--- src/rtl/mux_8to1_rr_arbiter_if.sv ---
// Bundles the requester side of the 8:1 arbitrated one-bit mux.
// Latency: none here; pure signal grouping.
// Backpressure: none; requesters observe gnt/valid to know when they own the mux.
//
// Ports (slave = arbiter view):
//   req   in  8  per-requester request, index 0..7
//   D     in  8  per-requester data bit
//   S     out 3  registered select of current grantee
//   gnt   out 8  registered one-hot grant, 0 when idle
//   valid out 1  registered, 1 while a grant is active
//   Y     out 1  combinational routed data bit
interface mux_8to1_rr_arbiter_if;
    logic [7:0] req;
    logic [7:0] D;
    logic [2:0] S;
    logic [7:0] gnt;
    logic       valid;
    logic       Y;

    modport slave (
        input  req,
        input  D,
        output S,
        output gnt,
        output valid,
        output Y
    );

    modport master (
        output req,
        output D,
        input  S,
        input  gnt,
        input  valid,
        input  Y
    );
endinterface

--- src/rtl/mux_8to1_rr_arbiter.sv ---
// Round-robin arbiter driving the select of a shared 8:1 one-bit mux; Y = D[S] while granted.
// Latency: req -> gnt/S/valid 1 clk (registered); D -> Y combinational within the cycle.
// Backpressure: a grantee keeps the mux while requesting, for at most MAX_HOLD cycles if others wait.
//
// Ports:
//   clk  in  single clock, all state updates on posedge
//   rst  in  asynchronous active-high reset
//   bus  slave modport of mux_8to1_rr_arbiter_if (req, D in; S, gnt, valid, Y out)
// MAX_HOLD must lie in 1..2**CNT_W-1.
module mux_8to1_rr_arbiter #(
    parameter int MAX_HOLD = 4,
    parameter int CNT_W    = 4
) (
    input  logic                         clk,
    input  logic                         rst,
    mux_8to1_rr_arbiter_if.slave         bus
);

    typedef enum logic {
        IDLE  = 1'b0,
        GRANT = 1'b1
    } state_t;

    state_t             state, state_n;
    logic [2:0]         s_q, s_n;
    logic [7:0]         gnt_q, gnt_n;
    logic               valid_q, valid_n;
    logic [CNT_W-1:0]   hold_cnt, hold_n;
    logic [2:0]         last_ptr, last_n;

    logic [3:0]         pick_idle;   // {found, index}
    logic [3:0]         pick_other;  // {found, index}
    logic               hold_expired;

    // Scan base+1, base+2, ... modulo 8 and return the first active request.
    // The base itself is only considered (as the final candidate) when incl_base is set,
    // which lets the same scan serve both the idle search and the "someone else" search.
    function automatic logic [3:0] rr_pick(input logic [7:0] r,
                                           input logic [2:0] base,
                                           input logic       incl_base);
        logic       found;
        logic [2:0] win;
        logic [2:0] idx;
        found = 1'b0;
        win   = 3'd0;
        for (int k = 1; k <= 8; k++) begin
            idx = base + 3'(k);
            if (!found && r[idx] && (k < 8 || incl_base)) begin
                found = 1'b1;
                win   = idx;
            end
        end
        return {found, win};
    endfunction

    assign pick_idle    = rr_pick(bus.req, last_ptr, 1'b1);
    assign pick_other   = rr_pick(bus.req, s_q, 1'b0);
    assign hold_expired = (hold_cnt == CNT_W'(MAX_HOLD));

    always_ff @(posedge clk or posedge rst) begin
        if (rst) begin
            state    <= IDLE;
            s_q      <= 3'd0;
            gnt_q    <= 8'd0;
            valid_q  <= 1'b0;
            hold_cnt <= '0;
            last_ptr <= 3'd7;
        end else begin
            state    <= state_n;
            s_q      <= s_n;
            gnt_q    <= gnt_n;
            valid_q  <= valid_n;
            hold_cnt <= hold_n;
            last_ptr <= last_n;
        end
    end

    always_comb begin
        state_n = state;
        s_n     = s_q;
        gnt_n   = gnt_q;
        valid_n = valid_q;
        hold_n  = hold_cnt;
        last_n  = last_ptr;

        unique case (state)
            IDLE: begin
                if (pick_idle[3]) begin
                    state_n = GRANT;
                    s_n     = pick_idle[2:0];
                    gnt_n   = 8'b1 << pick_idle[2:0];
                    valid_n = 1'b1;
                    hold_n  = CNT_W'(1);
                    last_n  = pick_idle[2:0];
                end
            end

            GRANT: begin
                if (!bus.req[s_q]) begin
                    if (pick_other[3]) begin
                        // Hand straight over to the next requester without an idle cycle.
                        s_n    = pick_other[2:0];
                        gnt_n  = 8'b1 << pick_other[2:0];
                        hold_n = CNT_W'(1);
                        last_n = pick_other[2:0];
                    end else begin
                        // S keeps its last value so the mux select does not glitch.
                        state_n = IDLE;
                        gnt_n   = 8'd0;
                        valid_n = 1'b0;
                        hold_n  = '0;
                    end
                end else if (hold_expired) begin
                    if (pick_other[3]) begin
                        s_n    = pick_other[2:0];
                        gnt_n  = 8'b1 << pick_other[2:0];
                        hold_n = CNT_W'(1);
                        last_n = pick_other[2:0];
                    end else begin
                        // Nobody waiting: renew the same grant for another hold window.
                        hold_n = CNT_W'(1);
                    end
                end else begin
                    hold_n = hold_cnt + CNT_W'(1);
                end
            end

            default: begin
                state_n = IDLE;
            end
        endcase
    end

    assign bus.S     = s_q;
    assign bus.gnt   = gnt_q;
    assign bus.valid = valid_q;
    assign bus.Y     = valid_q ? bus.D[s_q] : 1'b0;

endmodule

--- src/flat_wrapper.sv ---
// flat-port wrapper written by rule: the top's interface ports become plain ports
module mux_8to1_rr_arbiter_flat 
#(
    parameter int MAX_HOLD = 4,
    parameter int CNT_W    = 4
)
  (clk, rst, bus_req, bus_D, bus_S, bus_gnt, bus_valid, bus_Y);
  mux_8to1_rr_arbiter_if bus_i ();
  input  logic clk;
  input  logic rst;
  input wire logic [$bits(bus_i.req)-1:0] bus_req;
  input wire logic [$bits(bus_i.D)-1:0] bus_D;
  output wire logic [$bits(bus_i.S)-1:0] bus_S;
  output wire logic [$bits(bus_i.gnt)-1:0] bus_gnt;
  output wire logic [$bits(bus_i.valid)-1:0] bus_valid;
  output wire logic [$bits(bus_i.Y)-1:0] bus_Y;
  assign bus_i.req = bus_req;
  assign bus_i.D = bus_D;
  assign bus_S = bus_i.S;
  assign bus_gnt = bus_i.gnt;
  assign bus_valid = bus_i.valid;
  assign bus_Y = bus_i.Y;
  mux_8to1_rr_arbiter #(.MAX_HOLD(MAX_HOLD), .CNT_W(CNT_W)) u_core (.clk(clk), .rst(rst), .bus(bus_i));
endmodule
--- config.mk ---
export PLATFORM = ihp-sg13g2
export DESIGN_NAME = mux_8to1_rr_arbiter_flat
export DESIGN_NICKNAME = d
export VERILOG_FILES = /design/src/rtl/mux_8to1_rr_arbiter_if.sv /design/src/rtl/mux_8to1_rr_arbiter.sv /design/src/flat_wrapper.sv
export SDC_FILE = /design/constraint.sdc
export NUM_CORES = 1
export LEC_CHECK = 0
export ABC_AREA = 1
export BUFFER_PORTS_ARGS = -buffer_cell sg13g2_buf_2
export CORE_ASPECT_RATIO = 1.5
export CORE_MARGIN = 17
export CORE_UTILIZATION = 55
export DETAILED_ROUTE_END_ITERATION = 10
export HOLD_SLACK_MARGIN = 0.05
export PLACE_DENSITY_LB_ADDON = 0.1
export SLEW_MARGIN = 20
export SYNTH_ARGS = -nofsm -noshare
export SYNTH_HDL_FRONTEND = slang
export SYNTH_SLANG_ARGS = --single-unit
--- constraint.sdc ---
create_clock -name clk -period 1.8 [get_ports clk]
set_clock_uncertainty 0.05 [all_clocks]
set_input_delay 0 -clock clk [delete_from_list [all_inputs] [get_ports clk]]
set_output_delay 0 -clock clk [all_outputs]
set_load 0.02 [all_outputs]
==> results.cfg, run 1 <==
[drt]
detailroute.via_count = 3148
drt_first_iter_violations = 234
drt-total-wl_um = 10500
routed_wire_length_per_instance_um = 18.5
detail_route.vias_per_cell = 5.53
detail_route.first_pass.iterations = 5
route.layer.metal2.wl_um = 5930
route.metal4.wl_um = 851
wl_metal3_um = 3720
route.detailed.drc = 0
drt.antenna.violating_nets = 0

[finish]
finish.cell_count_without_fillers = 569
layout.area.seq_um2 = 989
finish.net_count = 586
fillerInstances = 391
postLayoutCoreUtil = 0.767
multi_input_comb_area_um2 = 3120
post_route_cells_drive_above_1_share = 0.260
antenna_cells = 0
most-common-layout-cells = buf_1 (116), nand2_1 (86), nand3_1 (47)
most_common_cell_after_layout_fill_and_taps_aside = buf_1
area.growth.synth_to_final_pct = 36.0

[logic_synthesis]
synthDominantAreaCellType = dfrbpq_1
post_synth_main_area_contributors = dfrbpq_1 (23%), nand2_1 (20%), nor2_1 (10%), nand3_1 (10%), inv_1 (4.3%)
synth-seq-area-share = 0.229
synth_warnings = 1
synth_area_um2 = 4270
number_of_instances_in_the_synthesized_netlist = 405
synth_fp_nets = 423
synth_area_per_cell_um2 = 10.6
count_of_cell_types_in_the_netlist = 28
post-synth-top-area-fraction = 0.229
synth.ff_latch_count = 20

[floorplanning]
io-pin-count = 31
die_w_um = 106
start_util = 0.564
total_die_area_um2 = 15000
die_y_um = 142
floorplan.rows = 28
core_region_area_um2 = 7570
tap-cell-count = 0

[timing]
hold_violation_total_from_the_final_report = 0
clock.fmax_mhz = 523
number_of_max_fanout_violations_in_the_final_report = 0
timing.final.setup_violations = 14
fin_crit_sh = 1.06
worst_slew_pin_slew_ns = 0.222
maxSlewHeadroom = 0.911
final.min_clock_period_ns = 1.91
slew_viol_final = 0
timing.final.ws_setup_ns = -0.114
grt_setup_unrepaired = true

[clock_tree]
cts_hold_repair_buffers = 0
cts.sinks = 20
clock_root_cell = buf_4
cts_made_buffers = 5
htree_num_levels = 2
clock_latency_ns = 0.19
clk_transition_reported_paths_ns = 0.05
cts-root-to-sink-buffers = 2
tritoncts = done

[setup_path]
startpoint_of_the_lowest_slack_register_to_register_path = u_core.bus.S[1]
reg2reg_to = u_core.bus.gnt[1]
r2r_setup_slack_ns = -0.11
worst-setup-path-type = flip-flop to flip-flop
path_max_fanout = 7
crit_arrival_ns = 1.94
startpoint_type = flip-flop
worst-endpoint-required_ns = 1.83
rr_worst_depth = 19
timing.critical_path.to_type = flip-flop

[global_routing]
wire_length_of_the_first_global_routing_pass_um = 16400
grt-ovfl-total = 0
grt_use_total = 0.0957
first_global_vias = 2824
number_of_antenna_violations_at_the_first_check_in_global_routing = 0
grt_start_max_net_pins = 9

[placed_design]
place_congestion = 0.482
detailedPlacementHpwl_um = 7930
port_buffers = 30
placed_cells_incl_taps = 523

[status]
outcome = finished with violations
violations = negative setup slack

[worst_hold_path]
hold_path_class = input pin to asynchronous set/reset pin

[run]
cap_violations = 0
-- cells in the mapped netlist --
library cell	number
and2_1	2
nor2_2	10
nand3b_1	3
xor2_1	1
nand2_2	12
xnor2_1	9
nor2b_1	10
nor3_2	1
a21oi_1	12
inv_4	2
and3_1	6
or2_1	1
nand3_1	47
buf_8	6
nand4_1	1
dfrbpq_1	20
inv_1	34
nor2b_2	2
nor2_1	60
inv_2	2
a21oi_2	1
nor3_1	8
nand2b_2	1
o21ai_1	17
nand2b_1	17
buf_2	2
a21o_1	1
nand2_1	117
-- state kept, by name (all words and copies together) (netlist names) --
register,flops
u_core.bus.gnt,8
u_core.hold_cnt,4
u_core.bus.S,3
u_core.last_ptr,3
u_core.bus.valid,1
u_core.state,1
-- timing repair --
item / 4_1_cts / 5_1_grt
setup buffers: 22 / 17
pin swaps: 30 / 22
hold endpoints to repair: 0 / 0
resized for setup: 48 / 22
endpoints found under the setup margin: 14 / 19
-- metrics by stage --
stage          TNS [ns]  area [um2]  hold WS, ns  setup slack (ns)
2_1_floorplan         0        4280        0.147            0.0319
3_3_place_gp     -0.380        5160        0.204           -0.0688
3_5_place_dp      -1.20        5160        0.211            -0.125
4_1_cts         -0.0547        5620        0.124           -0.0237
5_1_grt           -3.04        5810        0.151            -0.244
6_report         -0.825        5810        0.123            -0.114
-- final cells by class --
class	instances	area share
clock buffer	8	0.0162
inverter	38	0.0403
multi-input combinational	339	0.537
sequential	20	0.170
timing repair buffer	164	0.237
-- kinds of logic after synthesis --
| family | Yosys count | share of synthesized area |
|---|---|---|
| and+or+nand+nor | 298 | 0.580 |
| DFF | 20 | 0.229 |
| xor gates and xnor gates | 10 | 0.0340 |
| buffers and inverters | 46 | 0.0892 |
| AOI/OAI and AO/OA | 31 | 0.0679 |
-- how the worst max path moves through the flow --
stage | from | endpoint | cells after the start
after floorplan | u_core.bus.S[0] | u_core.bus.gnt[1] | 17
after global placement | u_core.bus.S[0] | u_core.bus.gnt[3] | 18
after detailed placement | u_core.last_ptr[0] | u_core.bus.gnt[0] | 17
after CTS | u_core.bus.S[0] | u_core.bus.gnt[3] | 19
after global routing | u_core.bus.S[0] | u_core.bus.gnt[3] | 18
final | u_core.bus.S[1] | u_core.bus.gnt[1] | 19
-- per-layer routing --
metal   GRT usage  share of wire  vias to the layer above
Metal2      0.281           0.56                     1373
Metal3      0.119           0.35                      150
Metal5          0              0                        -
Metal4    0.00160          0.081                        0
Metal1          -              -                     1625
-- worst max-delay path, cell delays in order (launching register included) --
cell and delay, ns:
dfrbpq_2 0.24, xnor2_1 0.12, buf_1 0.10, buf_1 0.09, nand3_1 0.13, nand2_2 0.08, nor2_2 0.05, buf_1 0.09
buf_2 0.09, nand2_2 0.05, nor2b_1 0.04, nor2_1 0.06, nand2_1 0.07, nor2_2 0.11, nand2_2 0.09, nor2_2 0.08
nand3_1 0.12, nand2_2 0.06, nor2_2 0.03, nor2_2 0.04
Power of run 1 is left out: the tool's default activity adds up to more than one toggle a clock period on the data nets, which glitch-free logic cannot reach.
==> run 2: changes to the inputs <==
- BUFFER_PORTS_ARGS: -buffer_cell sg13g2_buf_2 -> default
- DONT_BUFFER_PORTS: default -> 1
- SKIP_LAST_GASP: default -> 1
==> run 2 against run 1 <==
  * The run still ends with negative setup slack unresolved
  * Clock-buffer cell count is the same
  * First-iteration DRC count shrank 21%
  * Flip-flop and latch count is the same
  * Largest cell class unchanged
  * Highest routed layer unchanged
==> results.cfg, run 2 (synthesized netlist as in run 1, its figures left out) <==
[setup_path]
worst-setup-path-type = flip-flop to flip-flop
timing.critical_path.to_type = flip-flop
startpoint_of_the_lowest_slack_register_to_register_path = u_core.bus.S[0]
crit_arrival_ns = 1.88
path_max_fanout = 6
crit_start = u_core.bus.S[0]
startpoint_type = flip-flop
worst-endpoint-required_ns = 1.82

[timing]
number_of_max_fanout_violations_in_the_final_report = 0
final.min_clock_period_ns = 1.87
slew_viol_final = 0
tns_ns = -0.534
worst_slew_pin_slew_ns = 0.247
hold_violation_total_from_the_final_report = 0
grt_setup_unrepaired = true
timing.final.setup_violations = 12
maxSlewHeadroom = 0.901
timing.final.ws_setup_ns = -0.0659
fin_crit_sh = 1.04
clock.fmax_mhz = 536

[clock_tree]
clk_transition_reported_paths_ns = 0.04
clock_latency_ns = 0.19
cts_made_buffers = 5
cts-root-to-sink-buffers = 2
htree_num_levels = 2
tritoncts = done
cts.sinks = 20
clock_root_cell = buf_4

[drt]
wl_metal3_um = 3570
routed_wire_length_per_instance_um = 18.4
drt_first_iter_violations = 186
drt-total-wl_um = 9690
route.metal4.wl_um = 710
detailroute.via_count = 2935
detail_route.first_pass.iterations = 4
detail_route.vias_per_cell = 5.58
drt.antenna.violating_nets = 0
route.detailed.drc = 0
route.layer.metal2.wl_um = 5400

[worst_hold_path]
hold_start = bus_D[5]
hold_path_class = input pin to primary output

[global_routing]
first_global_vias = 2697
grt-ovfl-total = 0
wire_length_of_the_first_global_routing_pass_um = 15400
grt_use_total = 0.0896
number_of_antenna_violations_at_the_first_check_in_global_routing = 0
grt_start_max_net_pins = 9

[finish]
post_route_cells_drive_above_1_share = 0.207
finish.net_count = 543
area.growth.synth_to_final_pct = 27.0
most-common-layout-cells = buf_1 (104), nand2_1 (100), nand3_1 (47)
most_common_cell_after_layout_fill_and_taps_aside = buf_1
largest_register_ffs = 8
antenna_cells = 0
fillerInstances = 409

[floorplanning]
total_die_area_um2 = 15000
die_w_um = 106
start_util = 0.564
core_region_area_um2 = 7570
die_y_um = 142
floorplan.rows = 28
tap-cell-count = 0
io-pin-count = 31

[status]
violations = negative setup slack
outcome = finished with violations

[run]
cap_violations = 0

[placed_design]
place_congestion = 0.490
port_buffers = 0
detailedPlacementHpwl_um = 7670
[run 2: changes by cell type in the layout (fill, tap and decap cells not counted), sizes merged]
cell,before,now
dlygate4sd3,0,1
buf,172,128
[run 2: routing by layer]
metal / global-route usage / part of all wire / up-vias
Metal3: 0.118 / 0.37 / 103
Metal1: - / - / 1534
Metal5: 0 / 0 / -
Metal4: 0.000962 / 0.073 / 0
Metal2: 0.256 / 0.56 / 1298
[run 2: metrics by stage]
step | setup slack (ns) | cells | util | area, um2 | hold WS [ns]
finish | -0.0659 | 526 | 0.717 | 5430 | 0.206
global route | -0.235 | 526 | 0.717 | 5430 | 0.209
CTS | -0.00674 | 515 | 0.686 | 5200 | 0.204
detailed placement | -0.178 | 491 | 0.641 | 4850 | 0.159
global placement | -0.135 | 491 | 0.641 | 4850 | 0.159
floorplan | 0.0319 | 405 | - | 4280 | 0.147
[run 2: worst max-delay path, stage by stage, from the launching register on]
cell	delay [ns]
dfrbpq_2	0.27
inv_4	0.05
buf_8	0.08
nand2_2	0.03
nand2_2	0.06
nand2_2	0.04
nand2_2	0.07
nand2_2	0.04
nand2_2	0.07
nor2_2	0.08
nand3_1	0.15
nor2b_2	0.11
nand2_2	0.07
nor3_2	0.11
nand2_2	0.09
nand3_1	0.10
inv_4	0.06
buf_1	0.07
nand2_1	0.04
nor2_1	0.04
nor2_1	0.05
[run 2: worst paths after layout]
path                       depth (start not counted)  slack, ns                  to
max reg2reg                                       20      -0.07   u_core.bus.gnt[6]
min reg2reg                                        2       0.27  u_core.hold_cnt[1]
max in group asynchronous                          3       1.00   u_core.bus.gnt[0]
min                                                3       0.21               bus_Y
min in group asynchronous                          2       0.40    u_core.bus.valid
max                                               20      -0.07   u_core.bus.gnt[6]
[run 2: area by class of cell]
| class | count | area, um2 | area share |
|---|---|---|---|
| Multi-Input combinational cell | 339 | 3100 | 0.572 |
| Timing Repair Buffer | 121 | 1010 | 0.186 |
| Sequential cell | 20 | 989 | 0.182 |
| Inverter | 38 | 229 | 0.0421 |
| Clock buffer | 8 | 94.3 | 0.0174 |
[run 2: timing repair]
| item | CTS | global route |
|---|---|---|
| hold buffers | 1 | 0 |
| resized for setup | 26 | 38 |
| endpoints found under the setup margin | 15 | 19 |
| cloned | 0 | 0 |
| hold endpoints to repair | 5 | 0 |
| setup buffers | 15 | 13 |
| pin swaps | 4 | 18 |
Power of run 2 is left out for the same reason.
